Note: the PDK is modified. The flow below ran on ASAP7 with modified .lib files, in which the cells' delays, pin capacitances and power were randomly rescaled. The results are therefore not those of the original ASAP7. The other PDK files (.lef, .gds, wire RC) are unchanged.

**src/rtl/dmem_arbiter.sv**
```systemverilog
// Two-port data-memory arbiter: round-robin CPU/loader arbitration with loader lock,
// read-data return routing after RD_LAT cycles, CPU stall and saturating conflict counter.
module dmem_arbiter #(
  parameter int unsigned ADDR_W = 14,
  parameter int unsigned DATA_W = 32,
  parameter int unsigned RD_LAT = 1,
  parameter int unsigned CNT_W  = 16
) (
  input  logic              clk,
  input  logic              rst,
  input  logic              req0,
  input  logic              we0,
  input  logic [ADDR_W-1:0] addr0,
  input  logic [DATA_W-1:0] wdata0,
  output logic              gnt0,
  output logic              stall0,
  output logic              rvalid0,
  output logic [DATA_W-1:0] rdata0,
  input  logic              req1,
  input  logic              we1,
  input  logic [ADDR_W-1:0] addr1,
  input  logic [DATA_W-1:0] wdata1,
  input  logic              lock1,
  output logic              gnt1,
  output logic              rvalid1,
  output logic [DATA_W-1:0] rdata1,
  output logic              mem_en,
  output logic              mem_we,
  output logic [ADDR_W-1:0] mem_addr,
  output logic [DATA_W-1:0] mem_wdata,
  input  logic [DATA_W-1:0] mem_rdata,
  output logic [CNT_W-1:0]  conflict_cnt
);

  logic              last_gnt_q, last_gnt_d;
  logic              lock_q, lock_d;
  logic [CNT_W-1:0]  cnt_q, cnt_d;
  logic [RD_LAT-1:0] pv_q, pv_d;   // per-stage read valid
  logic [RD_LAT-1:0] pp_q, pp_d;   // per-stage originating port
  logic              raw_gnt0, raw_gnt1;
  logic              out_valid;

  // Arbitration from registered state; a held lock shuts port 0 out completely.
  always_comb begin
    raw_gnt0 = 1'b0;
    raw_gnt1 = 1'b0;
    if (lock_q && lock1) begin
      raw_gnt1 = req1;
    end else if (req0 && req1) begin
      raw_gnt0 = last_gnt_q;
      raw_gnt1 = ~last_gnt_q;
    end else begin
      raw_gnt0 = req0;
      raw_gnt1 = req1;
    end
  end

  assign gnt0   = raw_gnt0 & ~rst;
  assign gnt1   = raw_gnt1 & ~rst;
  assign stall0 = req0 & ~gnt0;

  always_comb begin
    mem_en    = gnt0 | gnt1;
    mem_we    = 1'b0;
    mem_addr  = '0;
    mem_wdata = '0;
    if (gnt0) begin
      mem_we    = we0;
      mem_addr  = addr0;
      mem_wdata = wdata0;
    end else if (gnt1) begin
      mem_we    = we1;
      mem_addr  = addr1;
      mem_wdata = wdata1;
    end
  end

  always_comb begin
    last_gnt_d = last_gnt_q;
    if (gnt1) begin
      last_gnt_d = 1'b1;
    end else if (gnt0) begin
      last_gnt_d = 1'b0;
    end

    lock_d = lock_q;
    if (!lock1) begin
      lock_d = 1'b0;
    end else if (gnt1) begin
      lock_d = 1'b1;
    end

    cnt_d = cnt_q;
    if (req0 && req1 && (cnt_q != {CNT_W{1'b1}})) begin
      cnt_d = cnt_q + CNT_W'(1);
    end

    pv_d    = pv_q << 1;
    pp_d    = pp_q << 1;
    pv_d[0] = mem_en & ~mem_we;
    pp_d[0] = gnt1;
  end

  always_ff @(posedge clk) begin
    if (rst) begin
      last_gnt_q <= 1'b1;
      lock_q     <= 1'b0;
      cnt_q      <= '0;
      pv_q       <= '0;
      pp_q       <= '0;
    end else begin
      last_gnt_q <= last_gnt_d;
      lock_q     <= lock_d;
      cnt_q      <= cnt_d;
      pv_q       <= pv_d;
      pp_q       <= pp_d;
    end
  end

  assign out_valid    = pv_q[RD_LAT-1] & ~rst;
  assign rvalid0      = out_valid & ~pp_q[RD_LAT-1];
  assign rvalid1      = out_valid & pp_q[RD_LAT-1];
  assign rdata0       = rvalid0 ? mem_rdata : '0;
  assign rdata1       = rvalid1 ? mem_rdata : '0;
  assign conflict_cnt = cnt_q;

endmodule

```
**config.mk**
```make
export PLATFORM = asap7
export DESIGN_NAME = dmem_arbiter
export DESIGN_NICKNAME = d
export VERILOG_FILES = /design/src/rtl/dmem_arbiter.sv
export SDC_FILE = /design/constraint.sdc
export NUM_CORES = 1
export LEC_CHECK = 0
export ABC_AREA = 1
export BC_NLDM_LIB_FILES = /design/modified/asap7sc7p5t_AO_RVT_FF_nldm_211120.lib /design/modified/asap7sc7p5t_INVBUF_RVT_FF_nldm_220122.lib /design/modified/asap7sc7p5t_OA_RVT_FF_nldm_211120.lib /design/modified/asap7sc7p5t_SIMPLE_RVT_FF_nldm_211120.lib /design/modified/asap7sc7p5t_SEQ_RVT_FF_nldm_220123.lib
export BUFFER_PORTS_ARGS = -buffer_cell BUFx2_ASAP7_75t_R
export CORE_MARGIN = 2
export CORE_UTILIZATION = 37
export CORNER = BC
export DETAILED_ROUTE_END_ITERATION = 16
export PLACE_DENSITY = 0.79
export SLEW_MARGIN = 20
export SYNTH_ARGS = -nofsm -noshare
export SYNTH_HDL_FRONTEND = slang
export SYNTH_SLANG_ARGS = --single-unit
```
**constraint.sdc**
```tcl
# times in ps, capacitances in fF
create_clock -name clk -period 130 [get_ports clk]
set_input_delay 6.5 -clock clk [delete_from_list [all_inputs] [get_ports clk]]
set_output_delay 6.5 -clock clk [all_outputs]
set_load 5 [all_outputs]
```
**asap7_excerpts/config.mk**
```make
# From asap7/config.mk (excerpt)
# The design's config.mk overrides what is set with ?=.
export DONT_USE_CELLS          = *x1p*_ASAP7* *xp*_ASAP7*
export DONT_USE_CELLS          += SDF* ICG*
export IO_PLACER_H             ?= M4
export IO_PLACER_V             ?= M5
export PLACE_DENSITY ?= 0.60
export MIN_ROUTING_LAYER       ?= M2
export MIN_CLK_ROUTING_LAYER   ?= M4
export MAX_ROUTING_LAYER       ?= M7
```
**asap7_excerpts/tech.lef**
```lef
# From asap7/lef/asap7_tech_1x_201209.lef (excerpt)
LAYER M2
  TYPE ROUTING ;
  DIRECTION HORIZONTAL ;
  WIDTH 0.018 ;
  PITCH 0.045 0.036 ;
END M2
LAYER M3
  TYPE ROUTING ;
  DIRECTION VERTICAL ;
  PITCH 0.036 ;
  WIDTH 0.018 ;
END M3
LAYER M4
  TYPE ROUTING ;
  DIRECTION HORIZONTAL ;
  PITCH 0.048 ;
  WIDTH 0.024 ;
END M4
LAYER M5
  TYPE ROUTING ;
  DIRECTION VERTICAL ;
  PITCH 0.048 ;
  WIDTH 0.024 ;
END M5
LAYER M6
  TYPE ROUTING ;
  DIRECTION HORIZONTAL ;
  PITCH 0.064 ;
  WIDTH 0.032 ;
END M6
LAYER M7
  TYPE ROUTING ;
  DIRECTION VERTICAL ;
  PITCH 0.064 ;
  WIDTH 0.032 ;
  TYPE ROUTING ;
  DIRECTION VERTICAL ;
END M7
# From asap7/lef/asap7sc7p5t_28_R_1x_220121a.lef (excerpt)
SITE asap7sc7p5t
  CLASS CORE ;
  SIZE 0.054 BY 0.270 ;
END asap7sc7p5t
```
**asap7_excerpts/setRC.tcl**
```tcl
# From asap7/setRC.tcl (excerpt)
# kohm/um and fF/um, for estimates until the routed wires are extracted.
set_layer_rc -layer M2 -resistance 4.62311E-02 -capacitance 1.84542E-01
set_layer_rc -layer M3 -resistance 3.63251E-02 -capacitance 1.53955E-01
set_layer_rc -layer M4 -resistance 2.03083E-02 -capacitance 1.89434E-01
set_layer_rc -layer M5 -resistance 1.93005E-02 -capacitance 1.71593E-01
set_layer_rc -layer M6 -resistance 1.18619E-02 -capacitance 1.76146E-01
set_layer_rc -layer M7 -resistance 1.25311E-02 -capacitance 1.47030E-01
set_wire_rc -signal -resistance 3.23151E-02 -capacitance 1.73323E-01
set_wire_rc -clock -resistance 5.13971E-02 -capacitance 1.44549E-01
```
**asap7_excerpts/modified/cells.lib**
```liberty
/* modified .lib: these are not the original PDK's values */
/* Excerpt of the modified library that the flow read. Cells: for some kinds of gate, the type with
   the most total area after synthesis of run 1. It also covers part of the worst setup path after
   synthesis of run 1. Some of that path's arcs have their delay table, with only the index points
   near the path's slews and loads. Further tables are examples, with their first few index points
   only. Units and nominal conditions, the same in each file, are given once. Other cells,
   attributes and tables are omitted. */
/* /design/modified/asap7sc7p5t_AO_RVT_FF_nldm_211120.lib (modified) */
library (asap7sc7p5t_AO_RVT_FF_nldm_211120) {
  delay_model : table_lookup;
  capacitive_load_unit (1,ff);
  leakage_power_unit : "1pW";
  time_unit : "1ps";
  voltage_unit : "1V";
  input_threshold_pct_fall : 50;
  input_threshold_pct_rise : 50;
  nom_voltage : 0.77;
  output_threshold_pct_fall : 50;
  output_threshold_pct_rise : 50;
  slew_lower_threshold_pct_fall : 10;
  slew_lower_threshold_pct_rise : 10;
  slew_upper_threshold_pct_fall : 90;
  slew_upper_threshold_pct_rise : 90;
  lu_table_template (delay_template_7x7_x1) {
    variable_1 : input_net_transition;
    variable_2 : total_output_net_capacitance;
  }
  cell (AO21x1_ASAP7_75t_R) {
    area : 0.08748;
    leakage_power () {
      value : 37.7269;
    }
    pin (Y) {
      direction : output;
      function : "(A1 * A2) + (B)";
      timing () {
        related_pin : "A1";
        timing_sense : positive_unate;
        timing_type : combinational;
        cell_rise (delay_template_7x7_x1) {
          index_1 ("5, 10, 20");
          index_2 ("0.72, 1.44");
          values ( \
            "11.075, 13.118", \
            "11.8635, 13.91", \
            "13.1692, 15.253" \
          );
        }
      }
    }
    pin (A1) {
      direction : input;
      capacitance : 0.595208;
      rise_capacitance : 0.595208;
      fall_capacitance : 0.587133;
    }
    pin (A2) {
      direction : input;
      capacitance : 0.608806;
      rise_capacitance : 0.608806;
      fall_capacitance : 0.608641;
    }
    pin (B) {
      direction : input;
      capacitance : 0.609084;
      rise_capacitance : 0.601745;
      fall_capacitance : 0.609084;
    }
  }
}
/* /design/modified/asap7sc7p5t_INVBUF_RVT_FF_nldm_220122.lib (modified) */
library (asap7sc7p5t_INVBUF_RVT_FF_nldm_211120) {
  lu_table_template (delay_template_7x7_x1) {
    variable_1 : input_net_transition;
    variable_2 : total_output_net_capacitance;
  }
  power_lut_template (power_template_7x7_x1) {
    variable_1 : input_transition_time;
    variable_2 : total_output_net_capacitance;
  }
  cell (BUFx12f_ASAP7_75t_R) {
    area : 0.26244;
    leakage_power () {
      value : 260.93;
    }
    pin (Y) {
      direction : output;
      function : "A";
    }
    pin (A) {
      direction : input;
      capacitance : 2.88794;
      rise_capacitance : 2.88794;
      fall_capacitance : 2.88257;
    }
  }
  cell (BUFx6f_ASAP7_75t_R) {
    area : 0.1458;
    pin (Y) {
      direction : output;
      function : "A";
      timing () {
        related_pin : "A";
        timing_sense : positive_unate;
        timing_type : combinational;
        cell_rise (delay_template_7x7_x1) {
          index_1 ("20, 40");
          index_2 ("11.52, 23.04, 46.08");
          values ( \
            "16.3383, 20.7873, 29.3534", \
            "19.2857, 23.7332, 32.3403" \
          );
        }
      }
    }
    pin (A) {
      direction : input;
      capacitance : 1.47981;
      rise_capacitance : 1.47981;
      fall_capacitance : 1.47588;
    }
  }
  cell (INVx1_ASAP7_75t_R) {
    area : 0.04374;
    leakage_power () {
      value : 24.4622;
    }
    pin (Y) {
      direction : output;
      function : "!A";
      timing () {
        related_pin : "A";
        timing_sense : negative_unate;
        timing_type : combinational;
        cell_fall (delay_template_7x7_x1) {
          index_1 ("5, 10, 20");
          index_2 ("0.72, 1.44, 2.88");
          values ( \
            "3.4263, 4.65652, 7.10243", \
            "4.31461, 5.7938, 8.29988", \
            "5.43222, 7.41695, 10.482" \
          );
        }
      }
      internal_power () {
        related_pin : "A";
        rise_power (power_template_7x7_x1) {
          index_1 ("5, 10, 20");
          index_2 ("0.72, 1.44, 2.88");
          values ( \
            "0.159236, 0.163999, 0.167906", \
            "0.153317, 0.156183, 0.159084", \
            "0.155385, 0.156505, 0.157439" \
          );
        }
      }
    }
    pin (A) {
      direction : input;
      capacitance : 0.663205;
      rise_capacitance : 0.663168;
      fall_capacitance : 0.663205;
    }
  }
}
/* /design/modified/asap7sc7p5t_OA_RVT_FF_nldm_211120.lib (modified) */
library (asap7sc7p5t_OA_RVT_FF_nldm_211120) {
  lu_table_template (delay_template_7x7_x1) {
    variable_1 : input_net_transition;
    variable_2 : total_output_net_capacitance;
  }
  power_lut_template (power_template_7x7_x1) {
    variable_1 : input_transition_time;
    variable_2 : total_output_net_capacitance;
  }
  cell (OAI22x1_ASAP7_75t_R) {
    area : 0.1458;
    leakage_power () {
      value : 92.4601;
    }
    pin (Y) {
      direction : output;
      function : "(!A1 * !A2) + (!B1 * !B2)";
      timing () {
        related_pin : "A1";
        timing_sense : negative_unate;
        timing_type : combinational;
        cell_rise (delay_template_7x7_x1) {
          index_1 ("5, 10");
          index_2 ("0.72, 1.44, 2.88");
          values ( \
            "6.15419, 7.79862, 10.9696", \
            "7.06303, 8.70263, 11.9125" \
          );
        }
      }
      internal_power () {
        related_pin : "B2";
        when : "(!A1 * A2 * !B1)";
        rise_power (power_template_7x7_x1) {
          index_1 ("5, 10, 20");
          index_2 ("0.72, 1.44, 2.88");
          values ( \
            "0.393192, 0.394235, 0.396741", \
            "0.386454, 0.386776, 0.391177", \
            "0.385238, 0.38602, 0.38427" \
          );
        }
      }
    }
    pin (A1) {
      direction : input;
      capacitance : 1.08985;
      rise_capacitance : 1.07497;
      fall_capacitance : 1.08985;
    }
    pin (A2) {
      direction : input;
      capacitance : 1.21502;
      rise_capacitance : 1.21502;
      fall_capacitance : 1.21415;
    }
    pin (B1) {
      direction : input;
      capacitance : 1.00499;
      rise_capacitance : 1.00374;
      fall_capacitance : 1.00499;
    }
    pin (B2) {
      direction : input;
      capacitance : 1.13683;
      rise_capacitance : 1.13683;
      fall_capacitance : 1.12186;
    }
  }
}
/* /design/modified/asap7sc7p5t_SIMPLE_RVT_FF_nldm_211120.lib (modified) */
library (asap7sc7p5t_SIMPLE_RVT_FF_nldm_250407) {
  lu_table_template (delay_template_7x7) {
    variable_1 : input_net_transition;
    variable_2 : total_output_net_capacitance;
  }
  power_lut_template (power_template_7x7) {
    variable_1 : input_transition_time;
    variable_2 : total_output_net_capacitance;
  }
  cell (AND2x2_ASAP7_75t_R) {
    area : 0.08748;
    cell_leakage_power : 84.0783;
    leakage_power () {
      value : 84.0783;
    }
    pin (Y) {
      direction : output;
      function : "(A * B)";
      internal_power () {
        related_pin : "B";
        rise_power (power_template_7x7) {
          index_1 ("5, 10, 20");
          index_2 ("1.44, 2.88, 5.76");
          values ( \
            "0.583249, 0.602726, 0.621472", \
            "0.574429, 0.591454, 0.612097", \
            "0.563331, 0.573861, 0.595973" \
          );
        }
      }
    }
    pin (A) {
      direction : input;
      capacitance : 0.486353;
      rise_capacitance : 0.486353;
      fall_capacitance : 0.476643;
    }
    pin (B) {
      direction : input;
      capacitance : 0.496229;
      rise_capacitance : 0.49548;
      fall_capacitance : 0.496229;
    }
  }
  cell (AND2x4_ASAP7_75t_R) {
    area : 0.1458;
    pin (Y) {
      direction : output;
      function : "(A * B)";
      timing () {
        related_pin : "A";
        timing_sense : positive_unate;
        timing_type : combinational;
        cell_fall (delay_template_7x7) {
          index_1 ("10, 20, 40");
          index_2 ("5.76, 11.52");
          values ( \
            "10.1931, 12.3318", \
            "12.042, 14.1828", \
            "14.9615, 17.1469" \
          );
        }
      }
    }
    pin (A) {
      direction : input;
      capacitance : 0.970329;
      rise_capacitance : 0.970329;
      fall_capacitance : 0.950885;
    }
    pin (B) {
      direction : input;
      capacitance : 0.935078;
      rise_capacitance : 0.933418;
      fall_capacitance : 0.935078;
    }
  }
  cell (NAND2x1_ASAP7_75t_R) {
    area : 0.08748;
    cell_leakage_power : 56.2276;
    leakage_power () {
      value : 56.2276;
    }
    pin (Y) {
      direction : output;
      function : "(!A) + (!B)";
      timing () {
        related_pin : "B";
        timing_sense : negative_unate;
        timing_type : combinational;
        cell_rise (delay_template_7x7) {
          index_1 ("5, 10");
          index_2 ("0.72, 1.44, 2.88");
          values ( \
            "3.11481, 4.15604, 6.1386", \
            "3.90193, 4.95819, 6.9451" \
          );
        }
        cell_fall (delay_template_7x7) {
          index_1 ("10, 20");
          index_2 ("0.72, 1.44, 2.88");
          values ( \
            "3.1073, 4.02342, 5.5332", \
            "3.76323, 4.97933, 6.9119" \
          );
        }
      }
    }
    pin (A) {
      direction : input;
      capacitance : 1.02503;
      rise_capacitance : 1.02503;
      fall_capacitance : 0.993044;
    }
    pin (B) {
      direction : input;
      capacitance : 1.02652;
      rise_capacitance : 1.02499;
      fall_capacitance : 1.02652;
    }
  }
  cell (NOR2x1_ASAP7_75t_R) {
    area : 0.08748;
    cell_leakage_power : 29.3587;
    leakage_power () {
      value : 29.3587;
    }
    pin (Y) {
      direction : output;
      function : "(!A * !B)";
      timing () {
        related_pin : "A";
        timing_sense : negative_unate;
        timing_type : combinational;
        cell_fall (delay_template_7x7) {
          index_1 ("20, 40");
          index_2 ("1.44, 2.88, 5.76");
          values ( \
            "11.878, 15.3643, 21.5738", \
            "15.3496, 19.8804, 27.2704" \
          );
        }
      }
    }
    pin (A) {
      direction : input;
      capacitance : 1.10033;
      rise_capacitance : 1.06328;
      fall_capacitance : 1.10033;
    }
    pin (B) {
      direction : input;
      capacitance : 1.11523;
      rise_capacitance : 1.11523;
      fall_capacitance : 1.11325;
    }
  }
  cell (OR4x1_ASAP7_75t_R) {
    area : 0.10206;
    cell_leakage_power : 40.2912;
    leakage_power () {
      value : 40.2912;
    }
    pin (Y) {
      direction : output;
      function : "(A) + (B) + (C) + (D)";
      timing () {
        related_pin : "A";
        timing_sense : positive_unate;
        timing_type : combinational;
        cell_rise (delay_template_7x7) {
          index_1 ("5, 10, 20");
          index_2 ("0.72, 1.44");
          values ( \
            "6.64561, 8.01775", \
            "7.59515, 8.96894", \
            "8.90406, 10.3052" \
          );
        }
      }
    }
    pin (A) {
      direction : input;
      capacitance : 0.663499;
      rise_capacitance : 0.663499;
      fall_capacitance : 0.661934;
    }
    pin (B) {
      direction : input;
      capacitance : 0.619781;
      rise_capacitance : 0.608165;
      fall_capacitance : 0.619781;
    }
    pin (C) {
      direction : input;
      capacitance : 0.618457;
      rise_capacitance : 0.605663;
      fall_capacitance : 0.618457;
    }
    pin (D) {
      direction : input;
      capacitance : 0.636747;
      rise_capacitance : 0.622837;
      fall_capacitance : 0.636747;
    }
  }
  cell (XOR2x2_ASAP7_75t_R) {
    area : 0.16038;
    cell_leakage_power : 108.827;
    leakage_power () {
      value : 108.827;
    }
    pin (Y) {
      direction : output;
      function : "(A * !B) + (!A * B)";
      timing () {
        related_pin : "A";
        timing_sense : non_unate;
        timing_type : combinational;
        cell_rise (delay_template_7x7) {
          index_1 ("5, 10, 20");
          index_2 ("1.44, 2.88, 5.76");
          values ( \
            "16.1949, 18.0074, 21.0928", \
            "17.2236, 19.039, 22.1238", \
            "19.0127, 20.8297, 23.9164" \
          );
        }
      }
    }
    pin (A) {
      direction : input;
      capacitance : 0.796661;
      rise_capacitance : 0.734975;
      fall_capacitance : 0.796661;
    }
    pin (B) {
      direction : input;
      capacitance : 0.865392;
      rise_capacitance : 0.865392;
      fall_capacitance : 0.86016;
    }
  }
}
/* /design/modified/asap7sc7p5t_SEQ_RVT_FF_nldm_220123.lib (modified) */
library (asap7sc7p5t_SEQ_RVT_FF_nldm_220123) {
  lu_table_template (delay_template_7x7) {
    variable_1 : input_net_transition;
    variable_2 : total_output_net_capacitance;
  }
  cell (DFFHQNx1_ASAP7_75t_R) {
    area : 0.2916;
    leakage_power () {
      value : 72.335;
    }
    pin (QN) {
      direction : output;
      function : "IQN";
      timing () {
        related_pin : "CLK";
        timing_sense : non_unate;
        timing_type : rising_edge;
        cell_rise (delay_template_7x7) {
          index_1 ("5, 10");
          index_2 ("2.88, 5.76, 11.52");
          values ( \
            "35.3023, 42.8691, 56.1145", \
            "36.5799, 44.1637, 57.42" \
          );
        }
      }
    }
    pin (CLK) {
      direction : input;
      capacitance : 0.417608;
      rise_capacitance : 0.413959;
      fall_capacitance : 0.417608;
    }
    pin (D) {
      direction : input;
      capacitance : 0.49708;
      rise_capacitance : 0.49708;
      fall_capacitance : 0.495405;
    }
    ff (IQN,IQNN) {
      clocked_on : "CLK";
      next_state : "!D";
    }
  }
}
```
(results with the modified .lib)
# == Use of the excerpt's cells after synthesis of run 1 ==
# synth_cell_usage
lib_cell,n,area_um2
OAI22x1,46,6.707
INVx1,147,6.430
AND2x2,67,5.861
DFFHQNx1,20,5.832
NAND2x1,44,3.849
BUFx12f,5,1.312
NOR2x1,11,0.962
XOR2x2,3,0.481
AO21x1,4,0.350
AND2x4,1,0.146
BUFx6f,1,0.146
OR4x1,1,0.102
other types (12),55,6.736
all cells,405,38.914

# == Worst setup path after synthesis of run 1, arc by arc ==
# No wires, ideal clock.
# synth_launch
path_type,register to register
launch_clock_arrival_ps,0.0
# synth_path_arcs
lib_cell,pins,edges,in_slew_ps,fanout,output_load_fF,arc_delay_ps,t_out_ps
DFFHQNx1,CLK to QN,rise to rise,0.0,4,3.36,35.3,35.3
NOR2x1,A to Y,rise to fall,23.7,3,2.73,15.8,51.1
AND2x4,A to Y,fall to fall,19.0,6,7.43,12.5,63.6
NAND3x2,A to Y,fall to rise,7.1,3,2.89,5.1,68.7
INVx1,A to Y,rise to fall,10.2,1,1.35,5.6,74.3
NAND3x1,A to Y,fall to rise,6.8,5,5.58,10.6,85.0
BUFx6f,A to Y,rise to rise,21.8,10,12.78,17.1,102.1
NAND2x1,B to Y,rise to fall,13.5,2,2.25,5.3,107.3
NAND2x1,B to Y,fall to rise,7.4,1,1.35,4.4,111.7
NAND3x1,A to Y,rise to fall,8.5,1,1.28,3.7,115.5
INVx2,A to Y,fall to rise,6.3,1,0.50,2.9,118.4
# synth_path_end
arrival_time_ps,118.4
required_ps,117.9
slack_ps,-0.5

(results with the modified .lib)
==> impl_metrics.toml, run 1 <==
[critical_path]
path_buf_inv = 3
slowest_stage = "DFFHQNx1"
path_cells = "INVx1 > AO21x2 > OA21x2 > NAND2x2 > BUFx6f > OAI22x1 > BUFx3"
crit_fanout = 8
endpoint_kind = "output pin"
critPathKind = "reg2out"
cp-start-kind = "flop"
crit_family = "compound AO/OA/AOI/OAI gates"
required_ps = 124
slowest_delay_ps = 32
arrival_ps = 154

[synthesis]
syn_nets = 536
netlist_area_sq_um = 38.9
avgSynthCellArea_sq_um = 0.0961
synthCells = 405
ys.warnings.count = 1
ys_types = 24
synth.yosys.seq_area_share = 0.150
synth.ff_latch_count = 20

[floorplanning]
die_w_um = 14.3
rows = 37
initial_core_util = 0.384
core_area_sq_um = 101
die_area_sq_um = 203
die_h_um = 14.3
ios = 264

[drt]
antenna_left = 0
route.vias.total = 4483
drc_errors = 0
drt-initial-drc-count = 58
routed_via_density = 5.77
wl_m3_um = 682
wl_m2_um = 555
dr.pass1.iters = 3
wl_um = 1710
wl_per_cell_um = 2.21
m4_length_um = 282

[place]
gp_congestion = 0.584
hpwl_um = 1380
pre_cts_ws_ps = -0.463
place_area_sq_um = 60.6
io_buffers = 263

[timing]
hold_viol_final = 0
finalCritPeriodShare = 1.24
rsz0062_at_grt = "yes"
finalMaxSlewViolations = 0
relSlewSlack = 0.851
tightest_slew_ps = 47.7
finalWorstSetupSlack_ps = -30.7
period_needed_ps = 161
skew_ps = 2.80
timing.fmax_mhz = 6220
setup-violations-final = 80

[clock_tree]
cts_tree = "done"
clkTransAtPathRegs_ps = 21
cts_max_path_buffers = 2
clock-root-buffer = "BUFx2"
htreeDepth = 1
clock_sinks = 20
insertion_delay_ps = 28
cts_buffers = 3

[grt]
grt_overflow = 0
grt_use_total = 0.0928
grt_pass1_wl_um = 2460
grt_max_degree = 34
first_global_vias = 4396

[cells_and_area]
multi_input_area_sq_um = 26.0
fin_nets = 835
final_area_sq_um = 69.0
drive_gt1_frac = 0.570
syn2layout_area_growth_pct = 77.4
antenna_cells = 0
num-fill-cells = 468
seq_area_sq_um = 5.83

[power]
power.static_leakage_uw = 0.0316
p_per_area_nw_per_um2 = 14000
vdd_ir_drop_max_v = 0.00600

[status]
outcome = "complete, but fails checks"
failed_checks = "setup timing"

[min_path]
hp-class = "in2reg"

[flow_run]
drv_cap = 0
-- synth_stat cells --
library cell,instances,share of area
OR4x1,1,0.0026
NOR2x2,1,0.0037
AND3x1,6,0.013
BUFx2,8,0.015
NAND2x1,44,0.099
AO21x2,1,0.0026
INVx2,4,0.0060
OA21x2,1,0.0026
OAI21x1,2,0.0060
NAND3x1,24,0.099
BUFx6f,1,0.0037
DFFHQNx1,20,0.15
AO21x1,4,0.0090
NOR2x1,11,0.025
BUFx3,5,0.011
OR3x1,1,0.0022
XOR2x2,3,0.012
BUFx12f,5,0.034
NAND2x2,1,0.0037
INVx1,147,0.17
NAND3x2,1,0.0075
AND2x2,67,0.15
AND2x4,1,0.0037
OAI22x1,46,0.17
-- final cells by class --
| class | instances | share of cell area |
|---|---|---|
| Clock buffer | 4 | 0.00655 |
| Sequential cell | 20 | 0.0845 |
| Tap cell | 74 | 0.0313 |
| Multi-Input combinational cell | 216 | 0.377 |
| Timing Repair Buffer | 312 | 0.403 |
| Inverter | 151 | 0.0976 |
-- state kept, by name, indices dropped and copies added, names as in the netlist --
register,count
conflict_cnt,16
last_gnt_q,1
lock_q,1
pp_q,1
pv_q,1
-- kinds of logic after synthesis --
group,synth area share
DFF,0.150
AOI/OAI and AO/OA,0.193
buffers and inverters,0.235
xor gates and xnor gates,0.0124
and+or+nand+nor,0.410
-- through the flow --
stage	hold WS, ps	instances	utilization	TNS (ps)	power [uW]
floorplan	10.2	405	-	0	485
global placement	20.0	749	0.597	-2.39	686
detailed placement	20.3	749	0.597	-1.24	691
CTS	6.08	772	0.648	-1514	928
global route	6.79	777	0.681	-1959	997
finish	7.07	777	0.681	-1429	967
-- placed cells by master (no fill, tap or decap) --
master,Yosys,layout
BUFx2,8,192
NOR2x1,11,11
OA21x2,1,1
NOR2x2,1,1
AND2x4,1,33
BUFx4f,0,1
NAND2x1,44,43
NAND2x2,1,3
AND3x2,0,1
OAI21x1,2,2
AND2x2,67,35
INVx1,147,145
AO21x2,1,1
AO21x1,4,4
INVx3,0,1
OR4x1,1,1
NAND3x2,1,1
INVx2,4,4
DFFHQNx1,20,20
BUFx6f,1,50
BUFx12,0,1
XOR2x2,3,3
AND3x1,6,5
OAI22x1,46,46
INVx4,0,1
OR3x1,1,1
NAND3x1,24,24
BUFx12f,5,2
BUFx3,5,70
-- repair_timing --
item | 4_1_cts | 5_1_grt
hold buffers | 9 | 0
endpoints found under the setup margin | 100 | 117
pin swaps | 40 | 8
gates resized for setup | 144 | 74
setup buffers | 4 | 4
cloned | 7 | 2
hold endpoints to repair | 4 | 0
-- where the power goes --
group          leakage [uW]  total [uW]  switching [uW]  internal [uW]
Combinational        0.0298         619             306            313
Sequential          0.00156         182            3.92            178
Clock              0.000179         166            70.7           95.6
-- worst min-delay path, delay by kind of cell --
kind	cells	cell delay, ps
and+or+nand+nor	3	15
buffers and inverters	3	23
-- metal layers --
layer / vias up / part of all wire / global-route usage
M2: 2185 / 0.32 / 0.168
M6: 0 / 0 / 0
M3: 370 / 0.40 / 0.158
M4: 150 / 0.16 / 0.0757
M7: - / 0 / 0
M5: 4 / 0.11 / 0.0612
M1: 1774 / - / -
-- path summary, 6_finish.rpt --
| path | end | slack [ps] | depth (start not counted) | start |
|---|---|---|---|---|
| worst max-delay path | mem_wdata[29] | -31 | 7 | lock_q$_SDFFE_PP0P_ |
| worst min-delay path | conflict_cnt[14]$_SDFFE_PP0P_ | 7 | 6 | req0 |
| worst max register to register | pv_q$_SDFF_PP0_ | 4 | 9 | lock_q$_SDFFE_PP0P_ |
| worst min register to register | conflict_cnt[13]$_SDFFE_PP0P_ | 34 | 2 | conflict_cnt[13]$_SDFFE_PP0P_ |
(Power assumes the default switching activity.)
==> inputs of run 2 (changes only) <==
==> constraint.sdc (replaced) <==
# times in ps, capacitances in fF
create_clock -name clk -period 130 [get_ports clk]
set_input_delay 13 -clock clk [delete_from_list [all_inputs] [get_ports clk]]
set_output_delay 13 -clock clk [all_outputs]
set_load 5 [all_outputs]
(results with the modified .lib)
==> impl_metrics.toml, run 2 (synthesis results as in run 1) <==
[timing]
tightest_slew_ps = 32.2
setup_tns_ps = -2118
relSlewSlack = 0.899
whs_ps = 3.88
finalMaxSlewViolations = 0
finalCritPeriodShare = 1.29
rsz0062_at_grt = "yes"
finalWorstSetupSlack_ps = -38.2
setup-violations-final = 116
hold_viol_final = 0
period_needed_ps = 168
skew_ps = 2.27
timing.fmax_mhz = 5940

[critical_path]
required_ps = 117
r2r_setup_slack_ps = 3
path_cells = "INVx1 > AO21x2 > OA21x2 > NAND2x2 > BUFx6f > OAI22x1 > BUFx3"
arrival_ps = 155
slowest_stage = "DFFHQNx1"
path_buf_inv = 3
cp-start-kind = "flop"
crit_fanout = 6
crit-reg2reg-launch = "conflict_cnt[5]$_SDFFE_PP0P_"
rr_worst_depth = 10
critPathKind = "reg2out"
endpoint_kind = "output pin"
timing.rr.end = "conflict_cnt[12]$_SDFFE_PP0P_"
slowest_delay_ps = 31
crit_family = "compound AO/OA/AOI/OAI gates"
cp_num_cells = 7

[power]
p_sw_frac = 0.403
power_frac_seq = 0.196
finalPower_uw = 933
p_per_area_nw_per_um2 = 13300
clkPwrFrac = 0.138
combinationalPowerShare = 0.666
power.internal_uw = 557
vdd_ir_drop_max_v = 0.00512
power.static_leakage_uw = 0.0328
p_sw_uw = 376

[floorplanning]
core_area_sq_um = 101
rows = 37
ios = 264
die_h_um = 14.3
die_area_sq_um = 203
die_w_um = 14.3
initial_core_util = 0.384

[drt]
antenna_left = 0
drc_errors = 0
wl_per_cell_um = 2.26
route.vias.total = 4501
dr.pass1.iters = 4
wl_um = 1760
drt-initial-drc-count = 70
routed_via_density = 5.76

[grt]
grt_max_degree = 18
grt_overflow = 0
first_global_vias = 4430
grt_pass1_wl_um = 2520
grt_use_total = 0.0956

[cells_and_area]
drive_gt1_frac = 0.576
layout_common_cells = "164 x BUFx2, 145 x INVx1, 91 x BUFx3"
largest_reg_flops = 16
antenna_cells = 0
syn2layout_area_growth_pct = 80.6
final_area_sq_um = 70.3
fin_nets = 839
num-fill-cells = 491
final_common_cell = "BUFx2"
final_util = 0.693

[clock_tree]
insertion_delay_ps = 28
htreeDepth = 1
cts_buffers = 3
cts_tree = "done"
clock_sinks = 20
cts_max_path_buffers = 2
clkTransAtPathRegs_ps = 19
clock-root-buffer = "BUFx2"

[place]
gp_congestion = 0.597
place_area_sq_um = 61.1
io_buffers = 263
hpwl_um = 1410

[status]
failed_checks = "setup timing"
outcome = "complete, but fails checks"

[min_path]
hold_depth = 5
hp-class = "in2reg"
hold_path.startpoint = "req1"
hold_path_end = "conflict_cnt[14]$_SDFFE_PP0P_"

[flow_run]
drv_cap = 0
[run 2: cell count changes in the layout (fill, tap and decap cells not counted)]
| cell | change |
|---|---|
| BUFx3 | +21 |
| AO21x2 | +1 |
| BUFx2 | -28 |
| BUFx6f | +9 |
| AO21x1 | -1 |
| BUFx4f | +2 |
| NAND2x1 | -1 |
| BUFx12 | -1 |
| BUFx5 | +1 |
| AND2x2 | +1 |
| NAND2x2 | +1 |
| AND2x4 | -1 |
[run 2: routing by layer]
| metal | vias up | global-route usage | routed length, um |
|---|---|---|---|
| M1 | 1782 | - | - |
| M2 | 2167 | 0.173 | 564 |
| M3 | 412 | 0.170 | 726 |
| M4 | 140 | 0.0778 | 302 |
| M5 | 0 | 0.0548 | 169 |
| M6 | 0 | 0 | 0 |
| M7 | - | 0 | 0 |
[run 2: power groups by stage]
| stage | Clock, uW | Sequential (uW) | Combinational [uW] |
|---|---|---|---|
| 6_report | 129 | 182 | 621 |
| 3_3_place_gp | 0 | 189 | 502 |
| 3_5_place_dp | 0 | 189 | 508 |
| 5_1_grt | 139 | 183 | 642 |
| 4_1_cts | 131 | 183 | 577 |
| 2_1_floorplan | 0 | 190 | 296 |
[run 2: final cells by class]
class / count / area, sq um / share of cell area
repair buffers: 316 / 29.2 / 0.415
inverters: 151 / 6.74 / 0.0959
well taps: 74 / 2.16 / 0.0307
flip-flops and latches: 20 / 5.83 / 0.0830
multi-input cells: 216 / 26.0 / 0.371
clock buffers: 4 / 0.335 / 0.00477
[run 2: worst reg2reg max path, delay by kind of cell, from the launching register on]
family | cells | stage delay (ps)
buf+inv | 3 | 25
flops | 1 | 39
simple gates | 7 | 57
[run 2: timing repair]
action | in CTS | in global routing
resized for setup | 178 | 80
endpoints found under the hold margin | 2 | 0
gates cloned | 9 | 4
setup buffers | 4 | 8
setup endpoints to repair | 116 | 121
pin swaps | 13 | 24
hold buffers | 3 | 0
[run 2: how the worst max path moves through the flow]
stage                              from            end  slack, ps
floorplan           lock_q$_SDFFE_PP0P_    mem_addr[0]         -1
global placement    lock_q$_SDFFE_PP0P_   mem_addr[11]         -6
detailed placement  lock_q$_SDFFE_PP0P_   mem_addr[11]         -7
CTS                 lock_q$_SDFFE_PP0P_  mem_wdata[17]        -38
global route        lock_q$_SDFFE_PP0P_   mem_wdata[6]        -44
finish              lock_q$_SDFFE_PP0P_   mem_addr[11]        -38
[run 2: stage by stage]
stage / std cells / setup slack, ps
after CTS: 771 / -37.5
after global routing: 781 / -43.7
after detailed placement: 752 / -6.65
after floorplan: 405 / -1.25
after global placement: 752 / -5.83
final: 781 / -38.2
==> inputs of run 3 (changes only) <==
--- a/config.mk
+++ b/config.mk
@@ -15,2 +15,3 @@
 export PLACE_DENSITY = 0.79
+export SETUP_SLACK_MARGIN = 10.0
 export SLEW_MARGIN = 20
==> constraint.sdc (replaced) <==
# times in ps, capacitances in fF
create_clock -name clk -period 130 [get_ports clk]
set_input_delay 19.5 -clock clk [delete_from_list [all_inputs] [get_ports clk]]
set_output_delay 19.5 -clock clk [all_outputs]
set_load 5 [all_outputs]
(results with the modified .lib)
==> impl_metrics.toml, run 3 (synthesis results as in run 1) <==
[drt]
routed_via_density = 5.59
wl_per_cell_um = 2.20
wl_m2_um = 591
drc_errors = 0
wl_m3_um = 700
route.vias.total = 4427
wl_um = 1750
dr.pass1.iters = 2
antenna_left = 0
m4_length_um = 299
drt-initial-drc-count = 58

[timing]
finalWorstSetupSlack_ps = -44.3
relSlewSlack = 0.867
finalCritPeriodShare = 1.34
period_needed_ps = 174
tightest_slew_ps = 42.6
setup-violations-final = 117
hold_viol_final = 0
whs_ps = 1.99
rsz0062_at_grt = "yes"
timing.fmax_mhz = 5740
skew_ps = 2.14
finalMaxSlewViolations = 0

[place]
gp_congestion = 0.592
hpwl_um = 1380
pre_cts_ws_ps = -13.5
dp.cells = 757
io_buffers = 263

[floorplanning]
core_area_sq_um = 101
rows = 37
die_w_um = 14.3
ios = 264
die_area_sq_um = 203
initial_core_util = 0.384
die_h_um = 14.3

[power]
finalPower_uw = 941
power.static_leakage_uw = 0.0347
p_per_area_nw_per_um2 = 13000
vdd_ir_drop_max_v = 0.00598

[cells_and_area]
layout_common_cells = "144 x BUFx2, 140 x INVx1, 118 x BUFx3"
seq_area_sq_um = 5.83
fin_nets = 850
syn2layout_area_growth_pct = 86.2
num-fill-cells = 475
largest_reg_flops = 16
drive_gt1_frac = 0.596
fin_cells = 792
multi_input_area_sq_um = 26.7
antenna_cells = 0
final_common_cell = "BUFx2"
final_util = 0.715

[clock_tree]
clock_sinks = 20
clkTransAtPathRegs_ps = 18
clock-root-buffer = "BUFx2"
htreeDepth = 1
cts_buffers = 3
cts_tree = "done"
insertion_delay_ps = 27
cts_max_path_buffers = 2
cts_hold_buf = 0

[grt]
grt_max_degree = 19
grt_pass1_wl_um = 2540
grt_use_total = 0.0965
first_global_vias = 4378
grt_overflow = 0

[critical_path]
cp-start-kind = "flop"
slowest_delay_ps = 31
critPathLaunch = "lock_q$_SDFFE_PP0P_"
crit-reg2reg-launch = "lock_q$_SDFFE_PP0P_"
critPathKind = "reg2out"
timing.rr.end = "pv_q$_SDFF_PP0_"
crit_family = "compound AO/OA/AOI/OAI gates"
rr_worst_depth = 9
r2r_setup_slack_ps = 2
endpoint_kind = "output pin"
required_ps = 111
slowest_stage = "DFFHQNx1"
cp_num_cells = 7
path_buf_inv = 3
crit_end = "mem_wdata[0]"
path_cells = "INVx1 > AO21x2 > OA21x2 > NAND2x2 > BUFx6f > OAI22x1 > BUFx3"
crit_fanout = 6
arrival_ps = 155

[status]
outcome = "complete, but fails checks"
failed_checks = "setup timing"

[min_path]
hp-class = "in2reg"

[flow_run]
drv_cap = 0
[run 3: cell types whose count changed in the layout (fill, tap and decap cells not counted), moves of 3 or more]
| cell | previous run | this run |
|---|---|---|
| NAND3x2 | 1 | 4 |
| BUFx6f | 59 | 62 |
| BUFx2 | 164 | 144 |
| INVx2 | 4 | 8 |
| INVx1 | 145 | 140 |
| NAND3x1 | 24 | 21 |
| BUFx3 | 91 | 118 |
[run 3: layer usage]
layer,vias to the layer above,global-route usage,share of wire
M1,1801,-,-
M2,2113,0.182,0.34
M3,395,0.168,0.40
M4,118,0.0788,0.17
M5,0,0.0507,0.088
M6,0,0,0
M7,-,0,0
[run 3: cell type report]
type	instances	share of cell area
flip-flops and latches	20	0.0805
clock buffers	4	0.00463
repair buffers	327	0.423
inverters	151	0.0945
multi-input cells	216	0.368
well taps	74	0.0298
[run 3: metrics by stage]
stage | cell area (sq um) | TNS, ps
2_1_floorplan | 39.7 | -211
3_3_place_gp | 62.0 | -509
3_5_place_dp | 62.0 | -556
4_1_cts | 70.4 | -2840
5_1_grt | 72.5 | -3491
6_report | 72.5 | -2870
[run 3: repair_timing]
action                                  in CTS  in global routing
gates cloned                                11                  1
endpoints found under the setup margin     125                131
setup buffers                                8                 13
resized for setup                          254                 22
endpoints found under the hold margin        0                  0
pin swaps                                   23                 26
[run 3: worst min-delay path by stage]
stage	slack, ps	end	cells past startpoint	startpoint
3_5_place_dp	33	pv_q$_SDFF_PP0_	4	we0
3_3_place_gp	33	pv_q$_SDFF_PP0_	4	we0
4_1_cts	1	pv_q$_SDFF_PP0_	4	we0
6_report	2	pv_q$_SDFF_PP0_	4	we0
5_1_grt	0.9	pv_q$_SDFF_PP0_	4	we0
2_1_floorplan	23	pv_q$_SDFF_PP0_	3	we1
[run 3: where the power goes]
group	total, uW	internal [uW]	switching [uW]
Sequential	182	179	3.72
Clock	127	62.2	65.2
Combinational	631	323	308
[run 3: tightest hold or removal path: cells and delay by family]
family	cells	cell delay [ps]
buffers and inverters	2	11
AND/OR/NAND/NOR	2	9
